<file path="config.mk">
export PLATFORM = ihp-sg13g2
export DESIGN_NAME = dbg_button_ctrl
export DESIGN_NICKNAME = d
export VERILOG_FILES = /design/src/rtl/dbg_pkg.sv /design/src/rtl/dbg_debounce.sv /design/src/rtl/dbg_button_ctrl.sv
export SDC_FILE = /design/constraint.sdc
export NUM_CORES = 1
export LEC_CHECK = 0
export BUFFER_PORTS_ARGS = -buffer_cell sg13g2_buf_2
export CORE_ASPECT_RATIO = 0.9
export CORE_MARGIN = 20
export CORE_UTILIZATION = 57
export DETAILED_ROUTE_END_ITERATION = 6
export GPL_TIMING_DRIVEN = 0
export HOLD_SLACK_MARGIN = 0.08
export MAX_ROUTING_LAYER = Metal4
export PLACE_DENSITY = 0.78
export SLEW_MARGIN = 20
export SYNTH_ARGS = -nofsm -noshare
export SYNTH_HDL_FRONTEND = slang
export SYNTH_SLANG_ARGS = --single-unit
</file>
<file path="constraint.sdc">
create_clock -name i_clk -period 3.4 [get_ports i_clk]
set_input_delay 0.34 -clock i_clk [delete_from_list [all_inputs] [get_ports i_clk]]
set_output_delay 0.34 -clock i_clk [all_outputs]
set_load 0.01 [all_outputs]
</file>
<file path="src/rtl/dbg_pkg.sv">
// Shared encodings for the debug push-button controller.
package dbg_pkg;

   typedef enum logic [1:0] {
      S_IDLE      = 2'd0,
      S_PRESSED   = 2'd1,
      S_LONG_WAIT = 2'd2
   } state_t;

   localparam logic MODE_STEP = 1'b0;
   localparam logic MODE_RUN  = 1'b1;

endpackage

</file>
<file path="src/rtl/dbg_debounce.sv">
// Two-flop synchroniser plus stable-sample debounce for an active-low button.
module dbg_debounce
   import dbg_pkg::*;
#(
   parameter int DB_CYCLES = 250000
) (
   input  logic i_clk,
   input  logic i_rst_n,
   input  logic i_btn,
   output logic o_btn_db
);

   localparam int DW = $clog2(DB_CYCLES);
   localparam logic [DW-1:0] DB_MAX = DW'(DB_CYCLES - 1);

   logic [1:0]    sync_q;
   logic [DW-1:0] db_cnt;

   always_ff @(posedge i_clk or negedge i_rst_n) begin
      if (!i_rst_n) sync_q <= 2'b11;
      else          sync_q <= {sync_q[0], i_btn};
   end

   // Level is accepted only after DB_CYCLES consecutive differing samples.
   always_ff @(posedge i_clk or negedge i_rst_n) begin
      if (!i_rst_n) begin
         db_cnt   <= '0;
         o_btn_db <= 1'b1;
      end else if (sync_q[1] != o_btn_db) begin
         if (db_cnt == DB_MAX) begin
            o_btn_db <= sync_q[1];
            db_cnt   <= '0;
         end else begin
            db_cnt <= db_cnt + 1'b1;
         end
      end else begin
         db_cnt <= '0;
      end
   end

endmodule

</file>
<file path="src/rtl/dbg_button_ctrl.sv">
// Button-driven processor clock-enable: short press = step, long press = RUN/STEP toggle.
// Optional DBG_BTN_HALT_STOP_EN: a HALT rising edge in RUN mode drops back to STEP.
module dbg_button_ctrl
   import dbg_pkg::*;
#(
   parameter int DB_CYCLES   = 250000,
   parameter int LONG_CYCLES = 25000000
) (
   input  logic       i_clk,
   input  logic       i_rst_n,
   input  logic       i_btn,
   input  logic       i_halted,
   output logic       o_run_en,
   output logic       o_step_pulse,
   output logic       o_mode,
   output logic       o_btn_db,
   output logic [7:0] o_press_cnt
);

   localparam int HW = $clog2(LONG_CYCLES);
   localparam logic [HW-1:0] HOLD_MAX = HW'(LONG_CYCLES - 1);

   state_t        state;
   logic [HW-1:0] hold_cnt;
   logic          short_evt, long_evt, halt_clr, pulse_nxt, mode_nxt;

   dbg_debounce #(.DB_CYCLES(DB_CYCLES)) u_db (
      .i_clk    (i_clk),
      .i_rst_n  (i_rst_n),
      .i_btn    (i_btn),
      .o_btn_db (o_btn_db)
   );

`ifdef DBG_BTN_HALT_STOP_EN
   logic halted_q;

   always_ff @(posedge i_clk or negedge i_rst_n) begin
      if (!i_rst_n) halted_q <= 1'b0;
      else          halted_q <= i_halted;
   end

   assign halt_clr = (o_mode == MODE_RUN) && i_halted && !halted_q;
`else
   assign halt_clr = 1'b0;
`endif

   // Release and long-hold are exclusive because both are decided in S_PRESSED.
   assign short_evt = (state == S_PRESSED) && o_btn_db;
   assign long_evt  = (state == S_PRESSED) && !o_btn_db && (hold_cnt == HOLD_MAX);
   assign pulse_nxt = short_evt && (o_mode == MODE_STEP) && !i_halted;
   assign mode_nxt  = halt_clr ? MODE_STEP : (long_evt ? ~o_mode : o_mode);

   always_ff @(posedge i_clk or negedge i_rst_n) begin
      if (!i_rst_n) begin
         state        <= S_IDLE;
         hold_cnt     <= '0;
         o_mode       <= MODE_STEP;
         o_step_pulse <= 1'b0;
         o_run_en     <= 1'b0;
         o_press_cnt  <= 8'd0;
      end else begin
         o_mode       <= mode_nxt;
         o_step_pulse <= pulse_nxt;
         o_run_en     <= (mode_nxt & ~i_halted) | pulse_nxt;
         if (short_evt) o_press_cnt <= o_press_cnt + 8'd1;
         case (state)
            S_IDLE: begin
               if (!o_btn_db) begin
                  state    <= S_PRESSED;
                  hold_cnt <= '0;
               end
            end
            S_PRESSED: begin
               if (o_btn_db)                   state    <= S_IDLE;
               else if (hold_cnt == HOLD_MAX)  state    <= S_LONG_WAIT;
               else                            hold_cnt <= hold_cnt + 1'b1;
            end
            S_LONG_WAIT: begin
               if (o_btn_db) state <= S_IDLE;
            end
            default: state <= S_IDLE;
         endcase
      end
   end

endmodule

</file>
Word level (Yosys, flattened, before mapping). Index checks and enable logic that the tools add are counted.

Bits of input ports: 4. RAM bits: 0. Register bits after elaboration: 59. Word-level logic and storage cells: 50. ROM bits: 0. Memories kept: 0. Bits in latches: 0. Output and inout bits: 12.

Add/subtract/negate cells: 3. Bitwise logic cells: 4. Reduce and logical (&&, ||, !) cells: 12. Shifts and indexed selects: 0. Equality and inequality tests: 10. Magnitude comparators: 0. Multiplexer cells: 12. Divide/modulo/power cells: 0. $mul: 0.

Operators with widths (count): 2-to-1 mux 25 bit (3); case mux 25 bit (2 select lines) (1); 2-to-1 mux 18 bit (2); adder 25 x 1 -> 25 bit (second input constant) (1); equality test 25 bit (second input constant) (1); adder 18 x 1 -> 18 bit (second input constant) (1); equality test 18 bit (second input constant) (1); adder 8 x 1 -> 8 bit (second input constant) (1); 2-to-1 mux 2 bit (4); != test 2 bit (second input constant) (3); case mux 2 bit (3 select lines) (1); logical AND 1 bit (5); AND reduction 4 bit (1); != test 3 x 1 -> 1 bit (second input constant) (1); AND reduction 3 bit (1); equality test 2 x 1 -> 1 bit (second input constant) (1); equality test 2 bit (second input constant) (1); zero test 1 bit (2); zero test 2 bit (1); != test 2 x 1 -> 1 bit (second input constant) (1); NOT 1 bit (2); AND reduction 2 bit (1); nonzero test 2 bit (1); AND 1 bit (1); 3 further kinds (3).

Logic depth before layout (Yosys ltp). Gate-level depths: netlist of run 1.

Word-level depth: 6. Depth in mapped cells: 7. Mapped depth without buffers: 5.

Hierarchy. Synthesis of run 1 repeated with hierarchy kept, for this count alone.

Cell total of the unflattened synthesis: 347. Area, all modules: 5760.6 sq um.

By module, submodules not included: dbg_button_ctrl (area an instance 3919.0 sq um, times used 1, cells an instance 244, sequential area each 1861.6 sq um); dbg_debounce (area an instance 1841.6 sq um, times used 1, cells an instance 103, sequential area each 1028.8 sq um).

Worst setup path after synthesis of run 1. OpenSTA, ideal clock, no wires.

Path type: register -> register. Start point: register hold_cnt[2]. End point: register hold_cnt[1]. Path slack: 2.160 ns. Library setup time: 0.138 ns. Buffers on the path: 2. Clock period less this slack: 1.240 ns. Stages on the path, launching flop included: 7. Arrival: 1.102 ns. Path through: dfrbpq_1 > nand3_1 > or4_1 > or3_1 > buf_4 > buf_8 > a221oi_1.

Word-level cells in the longest chain between the ends: 3.

RTL lines: start, declared (line dbg_button_ctrl.sv:24) `logic [HW-1:0] hold_cnt;`; start signal, assigned (line dbg_button_ctrl.sv:76) `else hold_cnt <= hold_cnt + 1'b1;`; equality test 25 bit (line dbg_button_ctrl.sv:75) `else if (hold_cnt == HOLD_MAX) state <= S_LONG_WAIT;`; != test 2 bit (no source line); AND reduction 4 bit (no source line).

Every way passes these cells. A chain may end at the register's enable or synchronous reset.

Final worst setup path of run 1.
Start point: register hold_cnt[0]. End point: register hold_cnt[5].

Word-level cells in the longest chain between the ends: 4. Elaborated cells between the ends (all ways): 7. Those cells by class: 1 x add/sub; 2 x eq/ne; 3 x mux; 1 x reduce/logical.

RTL lines: adder 25 x 1 -> 25 bit (line dbg_button_ctrl.sv:76); 2-to-1 mux 25 bit (line dbg_button_ctrl.sv:75); 2-to-1 mux 25 bit (line dbg_button_ctrl.sv:74) `if (o_btn_db) state <= S_IDLE;`; case mux 25 bit (2 select lines) (line dbg_button_ctrl.sv:66) `case (state)`.

Several ways; a longest one is shown, not always the timed one. The select of a mux whose other input is x is not followed.

==> flow_metrics.py, run 1 <==
metrics = {
    "detailed_routing": {
        "vias_per_cell": 6.66,
        "first_pass_iters": 5,
        "via_count": 2596,
        "drtIter0Drc": 135,
        "avgRoutedWirePerCell_um": 24.1,
        "drt_wl_total_um": 9380,
        "post-route-drc-count": 0,
        "ant_nets": 0,
    },
    "cells_and_area": {
        "final_cell_mix": "dfrbpq_1, nor2_1, nand2_1",
        "nFillCells": 446,
        "multi_input_area_mm2": 0.00244,
        "drive_gt1_share_pct": 10.5,
        "seq_area_mm2": 0.00289,
        "final_common_cell": "dfrbpq_1",
        "area_growth_pct": 12.3,
        "diodes": 0,
        "final_cell_area_mm2": 0.00626,
        "nets": 391,
    },
    "worst_setup_path": {
        "start_kind": "flop",
        "cp-end-kind": "flop",
        "path_max_fanout": 8,
        "critPathMaxStageDelay_ps": 320,
        "path_cells": "nand3_1, or4_1, or3_1, buf_4, buf_8, buf_1, nand3_1, nand4_1",
        "slowest_stage": "or4_1",
        "crit_path_frequent_cell": "nand3_1",
        "worstSetupPathType": "flop to flop",
        "cp_data_arrival_time_ps": 1870,
        "required_ps": 3590,
    },
    "floorplanning": {
        "initial_core_util_pct": 59.3,
        "pin_count": 16,
        "rows": 24,
        "die-area_mm2": 0.0193,
        "die_x_um": 144,
        "die_h_um": 134,
        "coreArea_mm2": 0.00941,
        "nWellTaps": 0,
    },
    "clock_tree": {
        "clockBufferDepth": 2,
        "cts_tree": "done",
        "clkSlewWorstSetupHoldPaths_ps": 30,
        "cts_setup_buffers": 0,
        "clock_latency_ps": 330,
        "root_buffer": "buf_4",
        "clock_sinks": 59,
        "cts_buffers": 17,
        "cts_max_level": 4,
        "ctsResizeCount": 0,
        "cts_hold_buf": 0,
    },
    "place": {
        "routabilityCongestion": 0.635,
        "place_area_mm2": 0.00584,
        "post-place-ws_ps": 1770,
        "port_buffers": 15,
        "dpl.hpwl_um": 6900,
    },
    "power_and_ir_drop": {
        "clock_power_share_pct": 36.5,
        "p_int_uw": 1300,
        "p_sw_share_pct": 13.9,
        "netSwitchingPower_uw": 211,
        "p_seq_share_pct": 62.3,
        "p_comb_share_pct": 1.2,
        "powerDensity_mw_per_mm2": 242,
        "p_leak_uw": 0.231,
        "total_power_uw": 1520,
        "ir_drop_uv": 2320,
    },
    "timing": {
        "tns_ps": 0,
        "rsz0062_at_grt": "no",
        "skew_ps": 3.45,
        "drv_fanout": 1,
        "slew_headroom_pct": 83.5,
        "setup_viol": 0,
        "finalCriticalPeriod_ps": 1680,
        "worst_slew_pin_slew_ps": 415,
        "post-route-period-util_pct": 49.3,
        "setup_slack_ps": 1720,
        "hold_viol": 0,
        "maxSlewViolCount": 0,
        "max_freq_ghz": 0.596,
    },
    "logic_synthesis": {
        "synth_area_mm2": 0.00558,
        "synthesis.nets": 339,
        "synth_cell_type_count": 32,
        "syn_inst": 335,
        "synth_seq_cells": 59,
        "yosysWarnings": 1,
        "synth_seq_area_share_pct": 51.8,
        "synth.avg_cell_area_um2": 16.6,
    },
    "run_status": {
        "violations": "fanout limit",
        "status": "complete, but fails checks",
    },
    "flow_run": {
        "cap_violations": 0,
    },
    "global_routing": {
        "grt_pass1_wl_um": 15600,
        "grt_pass1_vias": 2548,
        "grt_usage_pct": 9.94,
        "grt_max_degree": 17,
        "antenna_found_initial": 0,
        "gr-total-overflow": 0,
    },
    "hold_path": {
        "hold_path.class": "input port to flop",
    },
}
## metal layers
metal   wire (um)  part of all wire, %  vias up  track usage [%]
Metal5          0                    0        -                -
Metal4        454                  4.8        0                0
Metal1          -                    -     1327                -
Metal3       4230                   45       95             11.0
Metal2       4700                   50     1174             18.4
## worst max-delay path: cells and delay by family (launching register included)
family        cells  cell delay (ps)
simple gates      5              990
flops             1              220
buf+inv           3              320
## layout make-up
cell class	instances	area share, %
Clock inverter	5	0.435
Clock buffer	17	6.26
Buffer	14	2.14
Multi-Input combinational cell	241	38.9
Timing Repair Buffer	33	4.26
Sequential cell	59	46.2
Inverter	21	1.83
## cell families (layout without fill, tap and decap cells)
kind of cell | after synthesis | in the layout | share of synthesized area [%]
DFF | 59 | 59 | 51.8
xor gates and xnor gates | 27 | 27 | 7.03
buffers and inverters | 35 | 90 | 4.46
and+or+nand+nor | 167 | 167 | 27.8
muxes | 5 | 5 | 1.63
AOI/OAI and AO/OA | 42 | 42 | 7.22
## cell usage after synthesis
| master | number | area share (%) |
|---|---|---|
| nand2b_1 | 2 | 0.33 |
| nor4_1 | 8 | 1.6 |
| nand4_1 | 19 | 3.7 |
| a221oi_1 | 2 | 0.52 |
| mux2_1 | 5 | 1.6 |
| nor3_1 | 9 | 1.5 |
| nand3b_1 | 1 | 0.23 |
| and4_1 | 6 | 1.6 |
| nor4_2 | 2 | 0.78 |
| a21oi_1 | 10 | 1.6 |
| a21o_1 | 1 | 0.23 |
| or2_1 | 2 | 0.33 |
| nor2b_2 | 1 | 0.23 |
| nor2_2 | 1 | 0.20 |
| buf_2 | 1 | 0.16 |
| a22oi_1 | 4 | 0.78 |
| nor2_1 | 40 | 5.2 |
| and3_1 | 1 | 0.23 |
| dfrbpq_1 | 59 | 52 |
| o21ai_1 | 25 | 4.1 |
| buf_4 | 2 | 0.52 |
| nor3_2 | 1 | 0.29 |
| nand3_1 | 30 | 4.9 |
| xnor2_1 | 14 | 3.6 |
| buf_8 | 1 | 0.42 |
| buf_1 | 10 | 1.3 |
| inv_1 | 21 | 2.1 |
| nand2_1 | 32 | 4.2 |
| or4_1 | 4 | 1.0 |
| or3_1 | 5 | 1.1 |
| and2_1 | 3 | 0.49 |
| xor2_1 | 13 | 3.4 |
## through the flow
stage | instances | utilization [%] | hold slack [ps]
after floorplan | 335 | - | 184
after global placement | 350 | 60.7 | 201
after detailed placement | 368 | 62.1 | 206
after CTS | 390 | 66.6 | 112
after global routing | 390 | 66.6 | 95.6
final | 390 | 66.6 | 122
## path summary, 6_finish.rpt
check                                     from        endpoint  slack, ps  depth (start not counted)
worst min-delay path                     i_btn  u_db.sync_q[0]        120                          2
min in group asynchronous              i_rst_n    hold_cnt[24]        340                          2
worst min register to register  u_db.sync_q[0]  u_db.sync_q[1]        210                          0
worst max register to register     hold_cnt[0]     hold_cnt[5]       1720                          8
max in group asynchronous              i_rst_n  o_press_cnt[7]       2540                          4
worst max-delay path               hold_cnt[0]     hold_cnt[5]       1720                          8
## power by group through the flow
stage / combinational, uW / sequential, uW / clock, uW
6_report: 18.2 / 944 / 554
3_5_place_dp: 18.5 / 953 / 0
2_1_floorplan: 4.27 / 953 / 0
3_3_place_gp: 15.0 / 953 / 0
5_1_grt: 20.4 / 943 / 593
4_1_cts: 18.8 / 944 / 566
## state kept, by name (all words and copies together) (netlist names)
register       cells
hold_cnt          25
u_db.sync_q        2
o_run_en           1
u_db.db_cnt       18
o_press_cnt        8
u_db.o_btn_db      1
state              2
o_step_pulse       1
o_mode             1
(Power assumes the default switching activity.)
==> inputs of run 2 (changes only) <==
--- a/config.mk
+++ b/config.mk
@@ -8,12 +8,12 @@
 export BUFFER_PORTS_ARGS = -buffer_cell sg13g2_buf_2
 export CORE_ASPECT_RATIO = 0.9
 export CORE_MARGIN = 20
-export CORE_UTILIZATION = 57
+export CORE_UTILIZATION = 54
 export DETAILED_ROUTE_END_ITERATION = 6
 export GPL_TIMING_DRIVEN = 0
 export HOLD_SLACK_MARGIN = 0.08
 export MAX_ROUTING_LAYER = Metal4
-export PLACE_DENSITY = 0.78
+export PLACE_DENSITY = 0.77
 export SLEW_MARGIN = 20
 export SYNTH_ARGS = -nofsm -noshare
 export SYNTH_HDL_FRONTEND = slang
==> constraint.sdc (replaced) <==
create_clock -name i_clk -period 1.5 [get_ports i_clk]
set_input_delay 0.15 -clock i_clk [delete_from_list [all_inputs] [get_ports i_clk]]
set_output_delay 0.15 -clock i_clk [all_outputs]
set_load 0.01 [all_outputs]
==> flow_metrics.py, run 2 (synthesized netlist as in run 1, its figures left out) <==
metrics = {
    "worst_setup_path": {
        "cp_data_arrival_time_ps": 1630,
        "required_ps": 1710,
        "crit_family": "simple AND/OR/NAND/NOR gates",
        "path_buf_inv": 2,
        "crit_path_frequent_cell": "buf_1",
        "path_cells": "nand3_1, buf_1, buf_1, nor3_1, nand4_1, mux2_1, o21ai_1",
        "worstSetupPathType": "flop to flop",
        "cp-end-kind": "flop",
        "critPathMaxStageDelay_ps": 270,
        "start_kind": "flop",
        "slowest_stage": "nor3_1",
        "path_max_fanout": 5,
    },
    "cells_and_area": {
        "final_cell_area_mm2": 0.00638,
        "final_common_cell": "dfrbpq_1",
        "diodes": 0,
        "nFillCells": 464,
        "largest_reg_flops": 25,
        "area_growth_pct": 14.5,
        "drive_gt1_share_pct": 13.3,
        "regMostFlops": "hold_cnt",
        "nets": 401,
        "final_cell_mix": "dfrbpq_1, nor2_1, buf_1",
        "top_regs": "hold_cnt x25, u_db.db_cnt x18, o_press_cnt x8",
    },
    "clock_tree": {
        "cts_max_level": 4,
        "clockBufferDepth": 2,
        "clock_latency_ps": 330,
        "cts_buffers": 17,
        "clock_sinks": 59,
        "clkSlewWorstSetupHoldPaths_ps": 30,
        "cts_tree": "done",
        "root_buffer": "buf_4",
    },
    "global_routing": {
        "use_metal3_pct": 10.8,
        "grt_pass1_vias": 2545,
        "grt_pass1_wl_um": 16000,
        "grt_usage_pct": 10.1,
        "antenna_found_initial": 0,
        "grt_max_degree": 17,
        "gr-total-overflow": 0,
        "grt.metal2_usage_pct": 19.2,
        "gr-usage-metal4_pct": 0.0239,
        "busiest_layer": "Metal2",
    },
    "power_and_ir_drop": {
        "clock_power_share_pct": 36.9,
        "powerDensity_mw_per_mm2": 542,
        "p_comb_share_pct": 1.3,
        "ir_drop_uv": 8120,
        "p_int_uw": 2960,
        "netSwitchingPower_uw": 499,
        "p_sw_share_pct": 14.4,
        "p_leak_uw": 0.240,
        "p_seq_share_pct": 61.8,
    },
    "timing": {
        "setup_viol": 0,
        "setup_slack_ps": 82.4,
        "drv_fanout": 1,
        "worst_slew_pin_slew_ps": 448,
        "post-route-period-util_pct": 94.5,
        "slew_headroom_pct": 82.1,
        "hold_viol": 0,
        "hold_slack_ps": 205,
        "skew_ps": 5.08,
        "finalCriticalPeriod_ps": 1420,
        "maxSlewViolCount": 0,
        "rsz0062_at_grt": "yes",
        "max_freq_ghz": 0.705,
    },
    "floorplanning": {
        "die_h_um": 136,
        "pin_count": 16,
        "die-area_mm2": 0.0201,
        "die_x_um": 147,
        "nWellTaps": 0,
        "initial_core_util_pct": 57.7,
        "rows": 24,
        "coreArea_mm2": 0.00967,
    },
    "run_status": {
        "violations": "fanout limit",
        "status": "complete, but fails checks",
    },
    "detailed_routing": {
        "post-route-drc-count": 0,
        "drt_wl_total_um": 9960,
        "drtIter0Drc": 233,
        "via_count": 2627,
        "ant_nets": 0,
        "vias_per_cell": 6.57,
        "first_pass_iters": 4,
        "avgRoutedWirePerCell_um": 24.9,
    },
    "place": {
        "port_buffers": 15,
        "routabilityCongestion": 0.593,
        "post-place-ws_ps": -104,
        "place_area_mm2": 0.00584,
        "dpl.hpwl_um": 7160,
    },
    "flow_run": {
        "cap_violations": 0,
    },
    "hold_path": {
        "hold_path.class": "flop to flop",
    },
}
## run 2: repair_timing
item                                   in CTS  in global routing
setup endpoints to repair                  11                 17
endpoints found under the hold margin       3                  0
gates resized for setup                     1                 10
hold buffers                                2                  0
setup buffers                               5                  4
pin swaps                                   3                  3
## run 2: cell type report
class	instances	area, um^2	share of cell area (%)
plain buffers	14	134	2.10
clock buffers	17	392	6.14
clock inverters	5	27.2	0.426
inverters	21	116	1.82
multi-input cells	241	2460	38.5
flip-flops and latches	59	2890	45.3
repair buffers	43	365	5.71
## run 2: through the flow
stage | std cells | TNS (ps) | total power (uW) | util, %
global placement | 350 | 0 | 2200 | 59.1
finish | 400 | 0 | 3460 | 66.0
global route | 400 | -10.8 | 3550 | 66.0
detailed placement | 367 | -525 | 2200 | 60.4
floorplan | 335 | 0 | 2170 | -
CTS | 396 | 0 | 3480 | 65.4
## run 2: path summary, 6_finish.rpt
kind	slack (ps)	cells after the start	startpoint	to
max	80	7	hold_cnt[1]	hold_cnt[17]
min	200	0	u_db.sync_q[0]	u_db.sync_q[1]
max reg2reg	80	7	hold_cnt[1]	hold_cnt[17]
min reg2reg	200	0	u_db.sync_q[0]	u_db.sync_q[1]
max in group asynchronous	970	3	i_rst_n	u_db.db_cnt[11]
min in group asynchronous	220	2	i_rst_n	hold_cnt[23]
## run 2: power groups by stage
stage | combinational [uW] | clock, uW | sequential, uW
6_report | 44.0 | 1280 | 2140
5_1_grt | 49.2 | 1360 | 2140
4_1_cts | 45.1 | 1290 | 2140
3_5_place_dp | 41.6 | 0 | 2160
3_3_place_gp | 34.6 | 0 | 2160
2_1_floorplan | 9.65 | 0 | 2160
## run 2: per-layer routing
metal   wire length (um)  share of wire [%]  vias up
Metal5                 0                  0        -
Metal3              4340                 44       79
Metal1                 -                  -     1350
Metal4               374                3.8        0
Metal2              5250                 53     1198
==> inputs of run 3 (changes only) <==
--- a/config.mk
+++ b/config.mk
@@ -6,14 +6,16 @@
 export NUM_CORES = 1
 export LEC_CHECK = 0
 export BUFFER_PORTS_ARGS = -buffer_cell sg13g2_buf_2
+export CELL_PAD_IN_SITES_DETAIL_PLACEMENT = 1
+export CELL_PAD_IN_SITES_GLOBAL_PLACEMENT = 2
 export CORE_ASPECT_RATIO = 0.9
 export CORE_MARGIN = 20
-export CORE_UTILIZATION = 54
+export CORE_UTILIZATION = 44
 export DETAILED_ROUTE_END_ITERATION = 6
 export GPL_TIMING_DRIVEN = 0
 export HOLD_SLACK_MARGIN = 0.08
 export MAX_ROUTING_LAYER = Metal4
-export PLACE_DENSITY = 0.77
+export PLACE_DENSITY_LB_ADDON = 0.08
 export SLEW_MARGIN = 20
 export SYNTH_ARGS = -nofsm -noshare
 export SYNTH_HDL_FRONTEND = slang
==> constraint.sdc (replaced) <==
create_clock -name i_clk -period 1.7 [get_ports i_clk]
set_input_delay 0.17 -clock i_clk [delete_from_list [all_inputs] [get_ports i_clk]]
set_output_delay 0.17 -clock i_clk [all_outputs]
set_load 0.01 [all_outputs]
==> flow_metrics.py, run 3 (synthesized netlist as in run 1, its figures left out) <==
metrics = {
    "run_status": {
        "status": "complete, but fails checks",
        "violations": "fanout limit",
    },
    "worst_setup_path": {
        "ff2ff_path_depth": 8,
        "r2r-start": "hold_cnt[11]",
        "start_kind": "flop",
        "rr_endpoint": "hold_cnt[22]",
        "cp-end-kind": "flop",
        "cp_data_arrival_time_ps": 1790,
        "required_ps": 1890,
        "r2r_slack_ps": 100,
        "worstSetupPathType": "flop to flop",
        "path_max_fanout": 8,
    },
    "floorplanning": {
        "die_h_um": 147,
        "rows": 27,
        "die-area_mm2": 0.0233,
        "nWellTaps": 0,
        "coreArea_mm2": 0.0121,
        "initial_core_util_pct": 46.3,
        "die_x_um": 159,
        "pin_count": 16,
    },
    "timing": {
        "hold_viol": 0,
        "maxSlewViolCount": 0,
        "hold_slack_ps": 179,
        "rsz0062_at_grt": "no",
        "drv_fanout": 1,
        "max_freq_ghz": 0.627,
        "skew_ps": 5.86,
        "slew_headroom_pct": 81.7,
        "worst_slew_pin_slew_ps": 458,
        "setup_viol": 0,
        "post-route-period-util_pct": 93.8,
        "finalCriticalPeriod_ps": 1600,
        "tns_ps": 0,
    },
    "detailed_routing": {
        "first_pass_iters": 4,
        "avgRoutedWirePerCell_um": 27.5,
        "drt_wl_total_um": 10900,
        "routed-wl-metal4_um": 84,
        "drtIter0Drc": 129,
        "ant_nets": 0,
        "highest_layer": "Metal4",
        "vias_per_cell": 6.42,
        "wl_metal2_um": 5950,
        "via_count": 2557,
        "post-route-drc-count": 0,
        "metal3_length_um": 4900,
    },
    "cells_and_area": {
        "final_cell_mix": "dfrbpq_1, nor2_1, buf_1, nand2_1, nand3_1",
        "area_growth_pct": 13.9,
        "final_core_utilization_pct": 52.7,
        "drive_gt1_share_pct": 11.1,
        "top_regs": "hold_cnt x25, u_db.db_cnt x18, o_press_cnt x8",
        "final_common_cell": "dfrbpq_1",
        "nFillCells": 803,
        "largest_reg_flops": 25,
        "diodes": 0,
        "regMostFlops": "hold_cnt",
        "nets": 399,
    },
    "global_routing": {
        "grt_pass1_vias": 2798,
        "gr-total-overflow": 0,
        "grt_usage_pct": 9.44,
        "antenna_found_initial": 0,
        "grt_max_degree": 17,
        "grt_pass1_wl_um": 17900,
    },
    "power_and_ir_drop": {
        "p_seq_share_pct": 62.0,
        "clock_power_share_pct": 36.7,
        "p_sw_share_pct": 14.2,
        "powerDensity_mw_per_mm2": 480,
        "ir_drop_uv": 7530,
        "p_comb_share_pct": 1.3,
        "netSwitchingPower_uw": 433,
        "p_int_uw": 2610,
        "p_leak_uw": 0.349,
    },
    "clock_tree": {
        "clkSlewWorstSetupHoldPaths_ps": 30,
        "cts_max_level": 4,
        "cts_buffers": 17,
        "clock_sinks": 59,
        "clock_latency_ps": 330,
        "clockBufferDepth": 2,
        "root_buffer": "buf_4",
        "cts_tree": "done",
    },
    "flow_run": {
        "cap_violations": 0,
    },
    "place": {
        "dpl.hpwl_um": 7940,
        "routabilityCongestion": 0.609,
        "port_buffers": 15,
    },
    "hold_path": {
        "hold_path.class": "input port to asynchronous set/reset pin",
    },
}
-- run 3: power groups by stage --
stage / Sequential (uW) / Combinational [uW] / Clock, uW
finish: 1890 / 39.8 / 1120
global route: 1890 / 45.3 / 1210
CTS: 1890 / 41.5 / 1140
detailed placement: 1910 / 38.1 / 0
global placement: 1910 / 30.9 / 0
floorplan: 1910 / 8.52 / 0
-- run 3: metrics by stage --
stage | total power [uW] | cells | instance area, um^2 | setup slack [ps]
2_1_floorplan | 1920 | 335 | 5580 | 460
5_1_grt | 3140 | 398 | 6350 | 24.1
4_1_cts | 3070 | 392 | 6290 | 53.2
6_report | 3050 | 398 | 6350 | 105
3_5_place_dp | 1940 | 368 | 5840 | 77.6
3_3_place_gp | 1940 | 350 | 5710 | 229
-- run 3: worst max-delay path, cell delays in order, from the launching register on --
cell,delay (ps)
dfrbpq_1,250
and4_1,280
nand2_1,220
or3_1,200
buf_4,100
buf_8,80
buf_1,160
nand4_1,80
nand3_1,90
-- run 3: worst max-delay path by stage --
stage | from | slack (ps) | endpoint | cells after the start
finish | hold_cnt[11] | 100 | hold_cnt[22] | 8
global route | hold_cnt[11] | 20 | hold_cnt[5] | 8
CTS | hold_cnt[1] | 50 | hold_cnt[5] | 8
detailed placement | hold_cnt[2] | 80 | hold_cnt[5] | 8
global placement | state[0] | 230 | hold_cnt[7] | 6
floorplan | hold_cnt[2] | 460 | hold_cnt[1] | 6
-- run 3: metal layers --
layer,GRT usage (%),vias up
Metal5,-,-
Metal1,-,1340
Metal3,11.0,18
Metal2,16.8,1199
Metal4,0,0
-- run 3: layout make-up --
class	count	area [um^2]	share of cell area [%]
buffer	14	134	2.11
clock buffer	17	392	6.17
clock inverter	5	27.2	0.429
inverter	21	114	1.80
multi-input combinational	241	2440	38.4
sequential	59	2890	45.5
timing repair buffer	41	352	5.54
-- run 3: timing repair --
action | in CTS | in global routing
setup endpoints to repair | 0 | 9
resized for setup | 0 | 1
hold endpoints to repair | 3 | 0
setup buffers | 0 | 6
hold buffers | 2 | 0
